**config.mk**
```make
export PLATFORM = asap7
export DESIGN_NAME = input4_stim_gen
export DESIGN_NICKNAME = d
export VERILOG_FILES = /design/src/rtl/input4_stim_gen.sv
export SDC_FILE = /design/constraint.sdc
export NUM_CORES = 1
export LEC_CHECK = 0
export ABC_AREA = 1
export BUFFER_PORTS_ARGS = -buffer_cell BUFx2_ASAP7_75t_R
export CAP_MARGIN = 40
export CELL_PAD_IN_SITES_DETAIL_PLACEMENT = 1
export CELL_PAD_IN_SITES_GLOBAL_PLACEMENT = 1
export CORE_ASPECT_RATIO = 0.75
export CORE_MARGIN = 1
export CORE_UTILIZATION = 55
export CORNER = BC
export CTS_CLUSTER_SIZE = 40
export DETAILED_ROUTE_END_ITERATION = 8
export GPL_TIMING_DRIVEN = 0
export PLACE_DENSITY_LB_ADDON = 0.1
export SKIP_CTS_REPAIR_TIMING = 1
export SLEW_MARGIN = 10
export SYNTH_ARGS = -nofsm -noshare
export SYNTH_HDL_FRONTEND = slang
export SYNTH_SLANG_ARGS = --single-unit
export TNS_END_PERCENT = 5
```
**constraint.sdc**
```tcl
# times in ps, capacitances in fF
create_clock -name clk -period 420 [get_ports clk]
set_clock_uncertainty 5 [all_clocks]
set_input_delay 21 -clock clk [delete_from_list [all_inputs] [get_ports clk]]
set_output_delay 21 -clock clk [all_outputs]
set_load 0.5 [all_outputs]
```
**src/rtl/input4_stim_gen.sv**
```systemverilog
// rtl/input4_stim_gen.sv - four-channel periodic toggle stimulus generator for a 4-input OR stage
module input4_stim_gen #(
   parameter int P_AA    = 60,
   parameter int P_BB    = 100,
   parameter int P_CC    = 150,
   parameter int P_DD    = 200,
   parameter int RUN_LEN = 1000,
   parameter int CW      = 16
) (
   input  logic clk,
   input  logic rst,
   input  logic start,
   input  logic stop,
   output logic aa,
   output logic bb,
   output logic cc,
   output logic dd,
   output logic busy,
   output logic done
);

   // Last count value of each channel; the toggle fires on the edge that wraps it.
   localparam logic [CW-1:0] LP_AA_LAST  = CW'(P_AA - 1);
   localparam logic [CW-1:0] LP_BB_LAST  = CW'(P_BB - 1);
   localparam logic [CW-1:0] LP_CC_LAST  = CW'(P_CC - 1);
   localparam logic [CW-1:0] LP_DD_LAST  = CW'(P_DD - 1);
   localparam logic [CW-1:0] LP_RUN_LEN  = CW'(RUN_LEN);
   localparam logic [CW-1:0] LP_ONE      = CW'(1);
   localparam logic [CW-1:0] LP_ZERO     = '0;

   typedef enum logic [1:0] {
      S_IDLE = 2'd0,
      S_RUN  = 2'd1,
      S_DONE = 2'd2
   } state_t;

   state_t        r_state;
   state_t        w_state_next;

   // Run edge counter n and the per-channel phase counters.
   logic [CW-1:0] r_n;
   logic [CW-1:0] r_cnt_aa;
   logic [CW-1:0] r_cnt_bb;
   logic [CW-1:0] r_cnt_cc;
   logic [CW-1:0] r_cnt_dd;

   logic [CW-1:0] w_n_next;
   logic [CW-1:0] w_cnt_aa_next;
   logic [CW-1:0] w_cnt_bb_next;
   logic [CW-1:0] w_cnt_cc_next;
   logic [CW-1:0] w_cnt_dd_next;

   // Registered outputs.
   logic          r_aa;
   logic          r_bb;
   logic          r_cc;
   logic          r_dd;
   logic          r_busy;
   logic          r_done;

   logic          w_aa_next;
   logic          w_bb_next;
   logic          w_cc_next;
   logic          w_dd_next;
   logic          w_busy_next;
   logic          w_done_next;

   // Per-channel wrap detection and the run counter value after this edge.
   logic          w_hit_aa;
   logic          w_hit_bb;
   logic          w_hit_cc;
   logic          w_hit_dd;
   logic [CW-1:0] w_n_inc;
   logic          w_last_edge;

   assign w_hit_aa    = (r_cnt_aa == LP_AA_LAST);
   assign w_hit_bb    = (r_cnt_bb == LP_BB_LAST);
   assign w_hit_cc    = (r_cnt_cc == LP_CC_LAST);
   assign w_hit_dd    = (r_cnt_dd == LP_DD_LAST);
   assign w_n_inc     = r_n + LP_ONE;
   assign w_last_edge = (w_n_inc == LP_RUN_LEN);

   // State register.
   always_ff @(posedge clk or posedge rst) begin
      if (rst) begin
         r_state <= S_IDLE;
      end else begin
         r_state <= w_state_next;
      end
   end

   // Next-state, counter and output decisions; outputs are registered below.
   always_comb begin
      w_state_next  = r_state;
      w_n_next      = r_n;
      w_cnt_aa_next = r_cnt_aa;
      w_cnt_bb_next = r_cnt_bb;
      w_cnt_cc_next = r_cnt_cc;
      w_cnt_dd_next = r_cnt_dd;
      w_aa_next     = r_aa;
      w_bb_next     = r_bb;
      w_cc_next     = r_cc;
      w_dd_next     = r_dd;
      w_busy_next   = r_busy;
      w_done_next   = 1'b0;

      case (r_state)
         S_IDLE: begin
            w_aa_next   = 1'b0;
            w_bb_next   = 1'b0;
            w_cc_next   = 1'b0;
            w_dd_next   = 1'b0;
            w_busy_next = 1'b0;
            // stop dominates start so a simultaneous request never launches a run
            if (start && !stop) begin
               w_state_next  = S_RUN;
               w_n_next      = LP_ZERO;
               w_cnt_aa_next = LP_ZERO;
               w_cnt_bb_next = LP_ZERO;
               w_cnt_cc_next = LP_ZERO;
               w_cnt_dd_next = LP_ZERO;
               w_busy_next   = 1'b1;
            end
         end

         S_RUN: begin
            if (stop) begin
               // abort: back to a quiet line set with no completion pulse
               w_state_next  = S_IDLE;
               w_n_next      = LP_ZERO;
               w_cnt_aa_next = LP_ZERO;
               w_cnt_bb_next = LP_ZERO;
               w_cnt_cc_next = LP_ZERO;
               w_cnt_dd_next = LP_ZERO;
               w_aa_next     = 1'b0;
               w_bb_next     = 1'b0;
               w_cc_next     = 1'b0;
               w_dd_next     = 1'b0;
               w_busy_next   = 1'b0;
            end else begin
               w_n_next      = w_n_inc;
               // each channel wraps its own counter, so phases never drift
               w_cnt_aa_next = w_hit_aa ? LP_ZERO : (r_cnt_aa + LP_ONE);
               w_cnt_bb_next = w_hit_bb ? LP_ZERO : (r_cnt_bb + LP_ONE);
               w_cnt_cc_next = w_hit_cc ? LP_ZERO : (r_cnt_cc + LP_ONE);
               w_cnt_dd_next = w_hit_dd ? LP_ZERO : (r_cnt_dd + LP_ONE);
               w_aa_next     = r_aa ^ w_hit_aa;
               w_bb_next     = r_bb ^ w_hit_bb;
               w_cc_next     = r_cc ^ w_hit_cc;
               w_dd_next     = r_dd ^ w_hit_dd;
               // toggles due on the final edge are still applied above
               if (w_last_edge) begin
                  w_state_next = S_DONE;
                  w_busy_next  = 1'b0;
                  w_done_next  = 1'b1;
               end
            end
         end

         S_DONE: begin
            // single-cycle state: lines held through it, cleared on exit
            w_state_next = S_IDLE;
            w_aa_next    = 1'b0;
            w_bb_next    = 1'b0;
            w_cc_next    = 1'b0;
            w_dd_next    = 1'b0;
            w_busy_next  = 1'b0;
         end

         default: begin
            w_state_next = S_IDLE;
            w_aa_next    = 1'b0;
            w_bb_next    = 1'b0;
            w_cc_next    = 1'b0;
            w_dd_next    = 1'b0;
            w_busy_next  = 1'b0;
         end
      endcase
   end

   // Counter registers.
   always_ff @(posedge clk or posedge rst) begin
      if (rst) begin
         r_n      <= '0;
         r_cnt_aa <= '0;
         r_cnt_bb <= '0;
         r_cnt_cc <= '0;
         r_cnt_dd <= '0;
      end else begin
         r_n      <= w_n_next;
         r_cnt_aa <= w_cnt_aa_next;
         r_cnt_bb <= w_cnt_bb_next;
         r_cnt_cc <= w_cnt_cc_next;
         r_cnt_dd <= w_cnt_dd_next;
      end
   end

   // Output registers; every port is a flop output.
   always_ff @(posedge clk or posedge rst) begin
      if (rst) begin
         r_aa   <= 1'b0;
         r_bb   <= 1'b0;
         r_cc   <= 1'b0;
         r_dd   <= 1'b0;
         r_busy <= 1'b0;
         r_done <= 1'b0;
      end else begin
         r_aa   <= w_aa_next;
         r_bb   <= w_bb_next;
         r_cc   <= w_cc_next;
         r_dd   <= w_dd_next;
         r_busy <= w_busy_next;
         r_done <= w_done_next;
      end
   end

   assign aa   = r_aa;
   assign bb   = r_bb;
   assign cc   = r_cc;
   assign dd   = r_dd;
   assign busy = r_busy;
   assign done = r_done;

endmodule

```
**asap7_excerpts/config.mk**
```make
# From asap7/config.mk (excerpt)
# A value set with ?= is a default, which the design's own settings replace.
export DONT_USE_CELLS          = *x1p*_ASAP7* *xp*_ASAP7*
export DONT_USE_CELLS          += SDF* ICG*
export PLACE_DENSITY ?= 0.60
export MIN_ROUTING_LAYER       ?= M2
export MIN_CLK_ROUTING_LAYER   ?= M4
export MAX_ROUTING_LAYER       ?= M7
```
**asap7_excerpts/tech.lef**
```lef
# From asap7/lef/asap7_tech_1x_201209.lef (excerpt)
LAYER M1
  TYPE ROUTING ;
  DIRECTION VERTICAL ;
  PITCH 0.036 ;
  WIDTH 0.018 ;
END M1
LAYER M2
  TYPE ROUTING ;
  DIRECTION HORIZONTAL ;
  WIDTH 0.018 ;
  PITCH 0.045 0.036 ;
END M2
LAYER M3
  TYPE ROUTING ;
  DIRECTION VERTICAL ;
  PITCH 0.036 ;
  WIDTH 0.018 ;
END M3
LAYER M4
  TYPE ROUTING ;
  DIRECTION HORIZONTAL ;
  PITCH 0.048 ;
  WIDTH 0.024 ;
END M4
LAYER M5
  TYPE ROUTING ;
  DIRECTION VERTICAL ;
  PITCH 0.048 ;
  WIDTH 0.024 ;
END M5
LAYER M6
  TYPE ROUTING ;
  DIRECTION HORIZONTAL ;
  PITCH 0.064 ;
  WIDTH 0.032 ;
END M6
LAYER M7
  TYPE ROUTING ;
  DIRECTION VERTICAL ;
  PITCH 0.064 ;
  WIDTH 0.032 ;
  TYPE ROUTING ;
  DIRECTION VERTICAL ;
END M7
# From asap7/lef/asap7sc7p5t_28_R_1x_220121a.lef (excerpt)
SITE asap7sc7p5t
  CLASS CORE ;
  SIZE 0.054 BY 0.270 ;
END asap7sc7p5t
```
**asap7_excerpts/setRC.tcl**
```tcl
# From asap7/setRC.tcl (excerpt)
# Resistance in kohm and capacitance in fF, per um of wire. Final timing uses extracted values instead.
set_layer_rc -layer M2 -resistance 4.62311E-02 -capacitance 1.84542E-01
set_layer_rc -layer M3 -resistance 3.63251E-02 -capacitance 1.53955E-01
set_layer_rc -layer M4 -resistance 2.03083E-02 -capacitance 1.89434E-01
set_layer_rc -layer M5 -resistance 1.93005E-02 -capacitance 1.71593E-01
set_layer_rc -layer M6 -resistance 1.18619E-02 -capacitance 1.76146E-01
set_layer_rc -layer M7 -resistance 1.25311E-02 -capacitance 1.47030E-01
set_wire_rc -signal -resistance 3.23151E-02 -capacitance 1.73323E-01
set_wire_rc -clock -resistance 5.13971E-02 -capacitance 1.44549E-01
```
**asap7_excerpts/cells.lib**
```liberty
/* Excerpt of the cell library that the flow read, with its values unchanged. Cells: for some kinds
   of gate, the type with the most instances after synthesis of the first run. It also covers part
   of the worst setup path after layout of the first run. Some of that path's arcs have their delay
   table, in full. All files have the units and conditions of the first. Everything else is left
   out. */
/* asap7/lib/NLDM/asap7sc7p5t_INVBUF_RVT_FF_nldm_220122.lib.gz */
library (asap7sc7p5t_INVBUF_RVT_FF_nldm_211120) {
  delay_model : table_lookup;
  capacitive_load_unit (1,ff);
  leakage_power_unit : "1pW";
  time_unit : "1ps";
  voltage_unit : "1V";
  input_threshold_pct_fall : 50;
  input_threshold_pct_rise : 50;
  nom_temperature : 0;
  nom_voltage : 0.77;
  output_threshold_pct_fall : 50;
  output_threshold_pct_rise : 50;
  slew_lower_threshold_pct_fall : 10;
  slew_lower_threshold_pct_rise : 10;
  slew_upper_threshold_pct_fall : 90;
  slew_upper_threshold_pct_rise : 90;
  operating_conditions (PVT_0P77V_0C) {
    process : 1;
    temperature : 0;
    voltage : 0.77;
  }
  cell (INVx1_ASAP7_75t_R) {
    area : 0.04374;
    leakage_power () {
      value : 32.6162;
    }
    pin (Y) {
      direction : output;
      function : "!A";
    }
    pin (A) {
      direction : input;
      capacitance : 0.683716;
    }
  }
}
/* asap7/lib/NLDM/asap7sc7p5t_SIMPLE_RVT_FF_nldm_211120.lib.gz */
library (asap7sc7p5t_SIMPLE_RVT_FF_nldm_250407) {
  lu_table_template (delay_template_7x7) {
    variable_1 : input_net_transition;
    variable_2 : total_output_net_capacitance;
  }
  cell (AND3x1_ASAP7_75t_R) {
    area : 0.08748;
    cell_leakage_power : 64.4823;
    leakage_power () {
      value : 64.4823;
    }
    pin (Y) {
      direction : output;
      function : "(A * B * C)";
    }
    pin (A) {
      direction : input;
      capacitance : 0.653322;
    }
    pin (B) {
      direction : input;
      capacitance : 0.612447;
    }
    pin (C) {
      direction : input;
      capacitance : 0.645417;
    }
  }
  cell (NAND2x1_ASAP7_75t_R) {
    area : 0.08748;
    cell_leakage_power : 73.0228;
    leakage_power () {
      value : 73.0228;
    }
    pin (Y) {
      direction : output;
      function : "(!A) + (!B)";
    }
    pin (A) {
      direction : input;
      capacitance : 1.07898;
    }
    pin (B) {
      direction : input;
      capacitance : 1.08055;
    }
  }
  cell (NAND3x1_ASAP7_75t_R) {
    area : 0.16038;
    pin (Y) {
      direction : output;
      function : "(!A) + (!B) + (!C)";
      timing () {
        related_pin : "B";
        timing_sense : negative_unate;
        timing_type : combinational;
        cell_rise (delay_template_7x7) {
          index_1 ("5, 10, 20, 40, 80, 160, 320");
          index_2 ("0.72, 1.44, 2.88, 5.76, 11.52, 23.04, 46.08");
          values ( \
            "9.29711, 11.3301, 15.2673, 22.9821, 38.251, 68.6799, 129.47", \
            "10.8462, 12.8956, 16.8746, 24.6439, 39.953, 70.4034, 131.218", \
            "13.9325, 16.2046, 20.2144, 28.0145, 43.3992, 73.892, 134.72", \
            "18.5257, 21.4435, 26.4983, 34.9429, 50.3349, 80.8865, 141.761", \
            "25.4199, 29.159, 35.8244, 46.7316, 64.3232, 94.9931, 155.924", \
            "36.1234, 40.9878, 49.5205, 63.8325, 86.8604, 122.878, 184.334", \
            "53.5015, 59.7318, 70.8707, 89.6296, 119.432, 167.035, 240.148" \
          );
        }
      }
    }
    pin (A) {
      direction : input;
      capacitance : 1.42068;
    }
    pin (B) {
      direction : input;
      capacitance : 1.38196;
    }
    pin (C) {
      direction : input;
      capacitance : 1.33341;
    }
  }
  cell (NOR2x1_ASAP7_75t_R) {
    area : 0.08748;
    cell_leakage_power : 45.8729;
    leakage_power () {
      value : 45.8729;
    }
    pin (Y) {
      direction : output;
      function : "(!A * !B)";
      timing () {
        related_pin : "B";
        timing_sense : negative_unate;
        timing_type : combinational;
        cell_fall (delay_template_7x7) {
          index_1 ("5, 10, 20, 40, 80, 160, 320");
          index_2 ("0.72, 1.44, 2.88, 5.76, 11.52, 23.04, 46.08");
          values ( \
            "5.76459, 7.58798, 11.061, 17.8188, 31.1867, 57.8425, 111.108", \
            "7.09374, 9.07232, 12.5792, 19.3799, 32.7821, 59.4597, 112.744", \
            "8.81029, 11.4265, 15.6103, 22.5113, 35.9617, 62.696, 115.993", \
            "11.1162, 14.5169, 20.0074, 28.5541, 42.3803, 69.1332, 122.453", \
            "14.1667, 18.6409, 25.8586, 37.1815, 54.4579, 82.1005, 135.469", \
            "18.2503, 24.149, 33.5791, 48.4299, 71.3225, 106.142, 161.47", \
            "23.5388, 31.4111, 43.8414, 63.4648, 93.5587, 139.744, 209.659" \
          );
        }
      }
    }
    pin (A) {
      direction : input;
      capacitance : 1.08944;
    }
    pin (B) {
      direction : input;
      capacitance : 1.10419;
    }
  }
}
/* asap7/lib/NLDM/asap7sc7p5t_SEQ_RVT_FF_nldm_220123.lib */
library (asap7sc7p5t_SEQ_RVT_FF_nldm_220123) {
  cell (DFFASRHQNx1_ASAP7_75t_R) {
    area : 0.37908;
    leakage_power () {
      value : 190.671;
    }
    pin (QN) {
      direction : output;
      function : "IQN";
    }
    pin (CLK) {
      direction : input;
      capacitance : 0.503152;
    }
    pin (D) {
      direction : input;
      capacitance : 0.623429;
    }
    pin (RESETN) {
      direction : input;
      capacitance : 0.802909;
    }
    pin (SETN) {
      direction : input;
      capacitance : 1.16446;
    }
    ff (IQN,IQNN) {
      clear : "!SETN";
      clocked_on : "CLK";
      next_state : "!D";
      preset : "!RESETN";
    }
  }
}
```
Word-level counts from Yosys, hierarchy flattened

Index checks and enable logic that the tools add are counted.

Input port bits: 4
Output and inout port bits: 6
Bits in registers: 88

Equal/unequal tests: 8
Bitwise operators: 4
Multiplexer cells: 34
Add/subtract/negate cells: 5
Reduce and logical (&&, ||, !) cells: 6

Operators with widths:

| operator                | number |
|---|---|
| $mux W16                | 10 |
| $pmux W16 S2            | 5 |
| $add A16 B1 Y16 const B | 5 |
| $eq A16 B8 Y1 const B   | 2 |
| $eq A16 B10 Y1 const B  | 1 |
| $eq A16 B6 Y1 const B   | 1 |
| $eq A16 B7 Y1 const B   | 1 |
| $mux W1                 | 14 |
| $mux W2                 | 3 |
| $pmux W2 S2             | 1 |
| $reduce_and A2 Y1       | 2 |
| $xor A1 B1 Y1           | 4 |
| $ne A3 B3 Y1 const B    | 1 |
| $eq A2 B1 Y1 const B    | 1 |
| $logic_not A2 Y1        | 1 |
| $ne A2 B2 Y1 const B    | 1 |
| $pmux W1 S2             | 1 |
| $reduce_bool A2 Y1      | 1 |
| $logic_and A1 B1 Y1     | 1 |
| $logic_not A1 Y1        | 1 |

Logic depth before layout (Yosys ltp)

Gate-level depths: netlist of the first run.

Word-level depth: 5
Gate-level depth with buffers: 12
Mapped depth without buffers: 12

Worst setup path after synthesis of the first run

Ideal clock, no wire load.

Path kind: register to register
Start point: reg r_n[0]
End point: reg r_busy, in the netlist busy
Clock period less this slack: 219.8 ps
Data arrival time: 199.8 ps
Library setup time: 15.0 ps
Buffers on the path: 0
Required time: 400.0 ps
Slack: 200.2 ps
Cell stages (with the launch flop): 13
Cell sequence: DFFASRHQNx1 > NOR2x2 > NAND2x2 > NOR2x2 > NAND2x2 > INVx4 > NOR2x2 > NOR2x1 > NAND2x1 > NOR2x1 > AOI21x1 > NAND2x1 > NAND2x1

Cells in the longest elaborated chain, start to end: 3

Ends and longest elaborated chain:

| what                   | line | source |
|---|---|---|
| from (decl)            | 41   | `logic [CW-1:0] r_n;` |
| from (signal assigned) | 190  | `r_n <= w_n_next;` |
| $add A16 B1 Y16        | 80   | `assign w_n_inc = r_n + LP_ONE;` |
| $eq A16 B10 Y1         | 81   | `assign w_last_edge = (w_n_inc == LP_RUN_LEN);` |
| $ne A3 B3 Y1 (no line) | n/a  |  |
| to (signal assigned)   | 212  | `r_busy <= w_busy_next;` |
| to (decl)              | 58   | `logic r_busy;` |

No other way between the ends.
A chain may end at the register's enable or synchronous reset.

Final worst setup path of the first run

Same ends and word-level chain as after synthesis.

Use of the excerpt's cells after synthesis of the first run

Instances and area:

| cell type        | number | total area (sq um) |
|---|---|---|
| INVx1            | 95     | 4.155 |
| DFFASRHQNx1      | 88     | 33.359 |
| NOR2x1           | 56     | 4.899 |
| NAND2x1          | 51     | 4.461 |
| AND3x1           | 43     | 3.762 |
| NAND3x1          | 4      | 0.642 |
| other types (29) | 214    | 24.319 |
| all cells        | 551    | 75.597 |

Slew, load and delay along the final worst setup path of the first run

Loads are pin plus wire capacitance. Wire resistance can move a delay away from a plain table lookup.

Path kind: register to register
Launch clock arrival: 48.1 ps

Arcs:

| cell type   | pins      | edge in and out | wire delay to the input (ps) | input slew (ps) | fanout | load (fF) | cell delay (ps) | arrival at the output (ps) |
|---|---|---|---|---|---|---|---|---|
| DFFASRHQNx1 | CLK to QN | rise to rise    | 0.0                          | 19.1            | 4      | 5.39      | 58.5            | 106.6 |
| NOR2x2      | A to Y    | rise to fall    | 0.4                          | 42.9            | 4      | 5.40      | 21.5            | 128.6 |
| NAND2x2     | A to Y    | fall to rise    | 0.5                          | 25.5            | 4      | 8.14      | 23.5            | 152.6 |
| NOR2x2      | B to Y    | rise to fall    | 0.5                          | 32.5            | 5      | 5.84      | 18.4            | 171.4 |
| NAND3x1     | B to Y    | fall to rise    | 0.4                          | 22.7            | 3      | 3.19      | 21.8            | 193.6 |
| NOR2x1      | B to Y    | rise to fall    | 0.4                          | 30.1            | 2      | 2.07      | 15.0            | 209.0 |
| OAI21x1     | A1 to Y   | fall to rise    | 0.3                          | 19.1            | 1      | 2.97      | 17.7            | 227.0 |
| NOR2x2      | B to Y    | rise to fall    | 0.6                          | 24.8            | 3      | 2.72      | 11.9            | 239.5 |
| AOI21x1     | A1 to Y   | fall to rise    | 0.2                          | 13.8            | 2      | 2.08      | 12.5            | 252.2 |
| NAND2x1     | B to Y    | rise to fall    | 0.2                          | 19.6            | 1      | 1.17      | 8.9             | 261.4 |
| NAND2x1     | B to Y    | fall to rise    | 0.1                          | 11.4            | 1      | 0.70      | 8.0             | 269.5 |

Data arrival time: 269.6 ps
Required time: 451.0 ps
Slack: 181.5 ps

==> metrics.txt, run 1 <==
status=finished clean; CTS Root Buffer Type=BUFx4; flop-to-flop setup slack=181 ps; Hold Crit Depth=6; Die Area=188.8 µm²; first-pass GRT wire length=2.386 mm; vias in the first global route=4930; CP cell instances=NOR2x2 > NAND2x2 > NOR2x2 > NAND3x1 > NOR2x1 > OAI21x1 > NOR2x2 > AOI21x1 > NAND2x1 > NAND2x1; DP Cell Count=723; CP max stage delay=59 ps; starting density of the core=0.5605; Synth Flop Type=DFFASRHQNx1; post-route ant nets=0; top cells by area, synth=DFFASRHQNx1 44%, NOR2x1 6.5%, NAND2x1 5.9%, INVx1 5.5%, AND3x1 5.0%; Worst-Margin Slew=80.32 ps; pwr dens=6154 nW/µm²; Yosys top cell by area=DFFASRHQNx1; DP HPWL=1.088 mm; peak supply drop=2.225 mV; Congestion Overflow GR=0; routed len/inst=1.956 µm; Max-Cap Viols=0; M4 WL=108 µm; unrepaired setup endpoints after global routing=false; Hold Fails Final Rpt=0; fin crit period=238.5 ps; Final setup viols=0; TNS Setup=0 ps; Core Area=134.9 µm²; WS Path Type=flip-flop to flip-flop; Worst R2R End=busy; via count=5190; most common cell in the synthesized netlist=INVx1; Core Rows=37; Worst Setup Slack, final=181.5 ps; M3 Wirelength=740 µm; Critical Path AT=270 ps; DR pass1 iterations=4; Hold Slack=10.18 ps; H-tree depth=3; Post-route DRC=0; Ys Warns=1; Max transition margin=0.7490; final instance area=84.99 µm²; crit path max fanout=5; Mapped Avg Cell Area=0.1372 µm²; synthesized area=75.60 µm²; Ports=10; nets=670; Post-Syn Instances=551; Area Overhead vs Synth=12.42%; cells on worst reg2reg path=10; PortBufs=9; Fill cells=1020; crit end category=flip-flop; CTS buffer count=9; Unique masters post-synth=35; die width=15.54 µm; gr usage total=0.09698; critical path's top delay family=simple AND/OR/NAND/NOR gates; CTS Sinks=88; post-route insts no fill=744; Hold Path Class=primary input to flip-flop; Slew Limit Fails=0; die height=12.15 µm; Hold Crit Endpoint=r_state[0]; share of cells above drive strength 1=0.1761; pin count of the biggest net entering global routing=38; M2 wire length=591 µm; Synth top cells by count=95 x INVx1, 88 x DFFASRHQNx1, 56 x NOR2x1; register clock-pin slew on the reported worst setup and hold paths=21 ps; Vias/cell=6.976; fin crit share=0.5679; #FFs+latches synth=88; Data required, critical path=451 ps; Final GP Congestion=0.5753; top-area cell type share of the netlist area=0.4413; WL final=1.455 mm; Clock Tree Buf Depth=2; worst r2r src=r_n[0]; pre-CTS WS=184.8 ps; register area share after synthesis=0.4413; worst-skew pair later-pin latency=50 ps; Fmax=4.192 GHz; Starting DRT DRC Count=91; Critical Path Start=r_n[0]; Worst Setup Start Kind=flip-flop; post-synthesis async set-or-reset flop share=1.000; Diodes inserted=0; placed cell area=82.87 µm²; leakage=38.85 nW; CTS tree=done; CP most frequent cell=NOR2x2; Worst path slowest cell=DFFASRHQNx1; worst hold path startpoint=stop; WP buf/inv=0
## kinds of logic after synthesis
kind of cell	count (synthesis)	synth area share
buffers and inverters	110	0.07097
AND/OR/NAND/NOR	227	0.2829
other	1	0.0005786
AO/OA/AOI/OAI	106	0.1637
XOR/XNOR	19	0.04050
flip-flops	88	0.4413
## layout by cell type, fill, tap and decap left out, types with 11 or more instances in the layout
cell type,instances
INVx1,94
DFFASRHQNx1,88
TIEHIx1,88
NOR2x1,56
NAND2x1,51
AND3x1,43
BUFx2,27
AO21x1,25
AOI21x1,22
AND2x2,20
OAI21x1,16
AND4x1,16
XOR2x2,15
OAI22x1,11
## routing by layer
layer | vias to the layer above | global-route usage | part of all wire
M2 | 2996 | 0.2312 | 0.41
M5 | 0 | 0.01592 | 0.0096
M3 | 230 | 0.1983 | 0.51
M1 | 1944 | - | -
M6 | 0 | 0 | 0
M7 | - | 0 | 0
M4 | 20 | 0.02877 | 0.074
## power breakdown
group          internal, mW  switching (mW)  total, mW
clock                0.0917           0.107      0.198
sequential            0.199          0.0175      0.216
combinational        0.0384          0.0702      0.109
total                 0.329           0.194      0.523
## registers in the layout (all words and copies together) (netlist names)
register	count
r_cnt_aa	16
dd	1
done	1
r_state	2
r_cnt_dd	16
r_n	16
aa	1
cc	1
r_cnt_bb	16
r_cnt_cc	16
bb	1
busy	1
## area by class of cell
cell class	count	area [µm²]	area share
buffer	11	0.9331	0.01098
clock buffer	13	1.531	0.01801
clock inverter	2	0.1458	0.001716
inverter	99	4.447	0.05232
multi-input combinational	352	36.83	0.4334
sequential	88	33.36	0.3925
tap	74	2.158	0.02539
tie	88	3.849	0.04529
timing repair buffer	17	1.735	0.02042
## tightest hold or removal path: cells and delay by family
kind,cells,cell delay [ps]
buffers and inverters,3,29
and+or+nand+nor,3,28
## metrics by stage
stage | power (mW) | utilization
floorplan | 0.3102 | -
global placement | 0.3232 | 0.6096
detailed placement | 0.3283 | 0.6145
CTS | 0.5227 | 0.6269
global route | 0.5396 | 0.6302
finish | 0.5230 | 0.6302
## worst max-delay path by stage
stage | endpoint | slack (ps) | cells past startpoint
2_1_floorplan | busy | 200 | 12
6_report | busy | 181 | 10
4_1_cts | busy | 181 | 10
3_5_place_dp | busy | 185 | 10
5_1_grt | busy | 168 | 10
3_3_place_gp | r_cnt_aa[6] | 173 | 2
(Power assumes the default switching activity.)
==> run 2, diff against run 1 <==
- CORE_UTILIZATION: 55 -> 51
- clock period: 420 -> 230 ps (I/O delays scaled with it)
==> run 2 against run 1 <==
Net effect: setup slack worse by 180 ps; sequential share of layout area down 0.81 points; global-route usage down 0.69 points; sequential power up 81%; clock power up 76%; count of clock-buffer cells in the layout unchanged; power up 83%; flip-flop and latch count unchanged; cell area up 2.1%; non-clock buffer count up 19; core utilization down 2.5 points; critical endpoint is now r_cnt_cc[11]; largest cell class unchanged; largest power group unchanged.
==> metrics.txt, run 2 (same netlist as run 1, synthesis figures left out) <==
register area=33.36 µm² (unchanged); worst r2r src=r_cnt_cc[0] (was r_n[0]); first-pass GRT wire length=2.401 mm (was 2.386 mm); leakage=41.17 nW (was 38.85 nW); Worst-Margin Slew=60.18 ps (was 80.32 ps); CTS buffer count=9 (unchanged); Final setup viols=0 (unchanged); Critical Path Start=r_cnt_cc[0] (was r_n[0]); CTS Sinks=88 (unchanged); Starting DRT DRC Count=60 (was 91); Data required, critical path=260 ps (was 451 ps); TNS Setup=0 ps (unchanged); Ports=10 (unchanged); crit end category=flip-flop (unchanged); Clock Tree Buf Depth=2 (unchanged); status=finished clean (unchanged); peak supply drop=3.824 mV (was 2.225 mV); vias in the first global route=4928 (was 4930); Hold Path Class=primary input to flip-flop (unchanged); fin crit share=0.9880 (was 0.5679); Congestion Overflow GR=0 (unchanged); gr usage total=0.09011 (was 0.09698); nets=689 (was 670); most frequent cells in the layout=93 x INVx1, 88 x DFFASRHQNx1, 88 x TIEHIx1 (was 94 x INVx1, 88 x DFFASRHQNx1, 88 x TIEHIx1); register clock-pin slew on the reported worst setup and hold paths=18 ps (was 21 ps); Critical Path AT=257 ps (was 270 ps); unrepaired setup endpoints after global routing=true (was false); Fill cells=1085 (was 1020); Vias/cell=6.817 (was 6.976); Worst path slowest cell=DFFASRHQNx1 (unchanged); post-route ant nets=0 (unchanged); Final GP Congestion=0.5656 (was 0.5753); CP max stage delay=60 ps (was 59 ps); WP buf/inv=0 (unchanged); Fmax=4.401 GHz (was 4.192 GHz); critical path's top delay family=simple AND/OR/NAND/NOR gates (unchanged); Core Area=143.5 µm² (was 134.9 µm²); crit path max fanout=6 (was 5); die height=12.54 µm (was 12.15 µm); WL final=1.462 mm (was 1.455 mm); Core Rows=38 (was 37); via count=5201 (was 5190); pwr dens=11040 nW/µm² (was 6154 nW/µm²); Worst Setup Start Kind=flip-flop (unchanged); Area Overhead vs Synth=14.79% (was 12.42%); starting density of the core=0.5268 (was 0.5605); fin crit period=227.2 ps (was 238.5 ps); worst-skew pair later-pin latency=48 ps (was 50 ps); worst hold path startpoint=stop (unchanged); die width=16.06 µm (was 15.54 µm); share of cells above drive strength 1=0.2009 (was 0.1761); most common cell after layout, fill and taps aside=INVx1 (unchanged); DP HPWL=1.068 mm (was 1.088 mm); CTS Root Buffer Type=BUFx4 (unchanged); Hold Fails Final Rpt=0 (unchanged); CP cell instances=NOR2x1 > AND4x1 > AND2x2 > NAND2x1 > OR4x1 > AND2x2 > NOR2x1 (was NOR2x2 > NAND2x2 > NOR2x2 > NAND3x1 > NOR2x1 > OAI21x1 > NOR2x2 > AOI21x1 > NAND2x1 > NAND2x1); Max-Cap Viols=0 (unchanged); routed len/inst=1.916 µm (was 1.956 µm); H-tree depth=3 (unchanged); pin count of the biggest net entering global routing=38 (unchanged); Post-route DRC=0 (unchanged); WS Path Type=flip-flop to flip-flop (unchanged); Die Area=201.4 µm² (was 188.8 µm²); Slew Limit Fails=0 (unchanged); CTS tree=done (unchanged); Diodes inserted=0 (unchanged); DR pass1 iterations=4 (unchanged); PortBufs=9 (unchanged); footprint of the multi-input gates=36.95 µm² (was 36.83 µm²); Max transition margin=0.8119 (was 0.7490); Hold Slack=3.004 ps (was 10.18 ps)
[run 2: changes by cell type in the layout (fill, tap and decap cells not counted), sizes merged]
cell,previous run,this run
INV,101,99
BUF,41,60
[run 2: final cells by class]
cell class              instances  share of cell area
plain buffers                  11             0.01075
clock buffers                  13             0.01815
inverters                      99             0.05141
multi-input cells             352              0.4257
flip-flops and latches         88              0.3844
well taps                      76             0.02554
tie cells                      88             0.04435
repair buffers                 36             0.03965
[run 2: tightest hold or removal path: stages]
cell	delay [ps]
BUFx2	11
INVx2	5
NAND2x1	9
BUFx2	14
OR3x1	13
NAND2x1	7
[run 2: worst paths after layout]
path | endpoint | slack [ps] | depth (start not counted)
setup / recovery | r_cnt_cc[11] | 3 | 7
hold / removal | busy | 3 | 6
setup reg to reg | r_cnt_cc[11] | 3 | 7
hold reg to reg | r_cnt_aa[11] | 38 | 1
max in group asynchronous | r_cnt_dd[11] | 177 | 6
min in group asynchronous | r_cnt_aa[2] | 12 | 6
[run 2: per-stage QoR]
step | total power, mW | area (µm²) | setup WS (ps) | instances | utilization
2_1_floorplan | 0.5664 | 79.40 | 10.18 | 638 | -
3_3_place_gp | 0.5914 | 82.27 | -3.467 | 723 | 0.5734
3_5_place_dp | 0.6000 | 82.93 | -5.756 | 725 | 0.5779
4_1_cts | 0.9448 | 84.51 | -9.290 | 738 | 0.5889
5_1_grt | 0.9903 | 86.78 | -5.348 | 763 | 0.6048
6_report | 0.9579 | 86.78 | 2.755 | 763 | 0.6048
[run 2: layer usage]
metal  GRT usage  up-vias  share of wire  routed length [µm]
M7             0        -              0                   0
M6             0        0              0                   0
M5       0.01303        2         0.0089                  13
M4       0.02586       17          0.064                  94
M3        0.1837      210           0.51                 752
M2        0.2170     2991           0.41                 600
M1             -     1981              -                   -
[run 2: power by group]
| part | internal (mW) | switching, mW |
|---|---|---|
| logic | 0.0823 | 0.136 |
| registers | 0.363 | 0.0290 |
| clock network | 0.167 | 0.180 |
==> run 3, diff against run 2 <==
- RECOVER_POWER: default -> 25
==> run 3 against run 2 <==
Net effect: sequential power hardly changed; register-to-register slack hardly changed; routed wire length hardly changed; setup slack hardly changed; critical endpoint is now busy; largest cell class unchanged; sequential share of layout area is 0.23 points higher; cell area is 0.59% lower; non-clock buffer count stayed put; maximum frequency hardly changed; combinational power is 2% lower; hold slack hardly changed; core utilization is 0.36 points lower.
==> metrics.txt, run 3 (same netlist as run 1, synthesis figures left out) <==
Worst Setup Start Kind=flip-flop (unchanged); Diodes inserted=0 (unchanged); post-layout total power=0.9539 mW (was 0.9579 mW); H-tree depth=3 (unchanged); Critical Path AT=257 ps (about the same); via count=5200 (was 5201); vias in the first global route=4928 (unchanged); Vias/cell=6.815 (was 6.817); status=finished clean (unchanged); Final setup viols=0 (unchanged); crit end category=flip-flop (unchanged); Core Area=143.5 µm² (unchanged); CTS buffer count=9 (unchanged); WL final=1.463 mm (was 1.462 mm); Fill cells=1090 (was 1085); Post-route DRC=0 (unchanged); CTS tree=done (unchanged); Hold Path Class=primary input to flip-flop (unchanged); M4 WL=92 µm (was 94 µm); Clock Tree Buf Depth=2 (unchanged); CP most frequent cell=NOR2x2; CTS Root Buffer Type=BUFx4 (unchanged); placed cell area=82.93 µm² (unchanged); worst-skew pair later-pin latency=49 ps (was 48 ps); routed len/inst=1.917 µm (was 1.916 µm); peak supply drop=3.815 mV (was 3.824 mV); post-route ant nets=0 (unchanged); pwr dens=11060 nW/µm² (was 11040 nW/µm²); PortBufs=9 (unchanged); unrepaired setup endpoints after global routing=true (unchanged); final core occ=0.6012 (was 0.6048); Starting DRT DRC Count=71 (was 60); DR pass1 iterations=4 (unchanged); nets=689 (unchanged); most frequent cells in the layout=94 x INVx1, 88 x DFFASRHQNx1, 88 x TIEHIx1 (was 93 x INVx1, 88 x DFFASRHQNx1, 88 x TIEHIx1); CTS Sinks=88 (unchanged); crit path max fanout=5 (was 6); register clock-pin slew on the reported worst setup and hold paths=18 ps (about the same); Worst path slowest cell=DFFASRHQNx1 (unchanged); WS Path Type=flip-flop to flip-flop (unchanged); starting density of the core=0.5268 (unchanged); Congestion Overflow GR=0 (unchanged); fin crit period=227.2 ps (about the same); CP cell instances=NOR2x2 > NAND2x2 > NOR2x2 > NAND3x1 > NOR2x1 > OAI21x1 > NOR2x2 > AOI21x1 > NAND2x1 > NAND2x1 (was NOR2x1 > AND4x1 > AND2x2 > NAND2x1 > OR4x1 > AND2x2 > NOR2x1); share of cells above drive strength 1=0.1994 (was 0.2009); DP HPWL=1.068 mm (unchanged); Data required, critical path=260 ps (about the same); Max transition margin=0.5930 (was 0.8119); die height=12.54 µm (unchanged); fin crit share=0.9879 (was 0.9880); critical path's top delay family=simple AND/OR/NAND/NOR gates (unchanged); Worst-Margin Slew=130.2 ps (was 60.18 ps); Die Area=201.4 µm² (unchanged); Fmax=4.401 GHz (about the same); register area=33.36 µm² (unchanged); first-pass GRT wire length=2.401 mm (unchanged); M2 wire length=605 µm (was 600 µm); CP max stage delay=50 ps (was 60 ps); pin count of the biggest net entering global routing=38 (unchanged); leakage=40.59 nW (was 41.17 nW); Max-Cap Viols=0 (unchanged); WP buf/inv=0 (unchanged); gr usage total=0.09011 (unchanged); Final GP Congestion=0.5656 (unchanged); Ports=10 (unchanged); Core Rows=38 (unchanged); Hold Fails Final Rpt=0 (unchanged); M3 Wirelength=751 µm (was 752 µm); die width=16.06 µm (unchanged); footprint of the multi-input gates=36.95 µm² (unchanged); Slew Limit Fails=0 (unchanged); most common cell after layout, fill and taps aside=INVx1 (unchanged); final instance area=86.27 µm² (was 86.78 µm²); Area Overhead vs Synth=14.12% (was 14.79%)
## run 3: power by group
group	internal [mW]	switching, mW	leakage (nW)	total, mW
combinational	0.0789	0.135	30.5	0.214
sequential	0.363	0.0290	8.85	0.392
clock	0.167	0.180	1.26	0.348
total	0.609	0.345	40.6	0.954
## run 3: worst paths after layout
kind                            depth (start not counted)  slack (ps)    startpoint           end
max in group asynchronous                               6         152           rst   r_cnt_dd[3]
worst max register to register                         10           3        r_n[0]          busy
worst min-delay path                                    6           3          stop          busy
min in group asynchronous                               6          20           rst   r_cnt_aa[1]
worst max-delay path                                   10           3        r_n[0]          busy
worst min register to register                          1          38  r_cnt_aa[11]  r_cnt_aa[11]
## run 3: worst register-to-register path: stages, from the launching register on
cell         delay [ps]
DFFASRHQNx1          50
NOR2x2               19
NAND2x2              21
NOR2x2               19
NAND3x1              22
NOR2x1               15
OAI21x1              18
NOR2x2               13
AOI21x1              13
NAND2x1               9
NAND2x1               8
## run 3: area by class of cell
cell class,count,area share
clock buffers,13,0.01825
flip-flops and latches,88,0.3867
plain buffers,11,0.01082
repair buffers,36,0.03414
tie cells,88,0.04462
inverters,99,0.05155
multi-input cells,352,0.4283
well taps,76,0.02569
## run 3: stage by stage
stage	setup slack [ps]	setup TNS [ps]	instances	hold slack, ps
finish	2.794	0	763	2.972
floorplan	10.18	0	638	25.28
detailed placement	-5.756	-12.83	725	22.19
CTS	-9.290	-44.64	738	-30.31
global placement	-3.467	-119.5	723	37.22
global route	-5.348	-22.54	763	2.774
## run 3: per-layer routing
layer,part of all wire,GRT usage,vias to the layer above
M6,0,0,0
M1,-,-,1981
M7,0,0,-
M2,0.41,0.2170,3002
M5,0.0089,0.01303,2
M4,0.063,0.02586,17
M3,0.51,0.1837,198
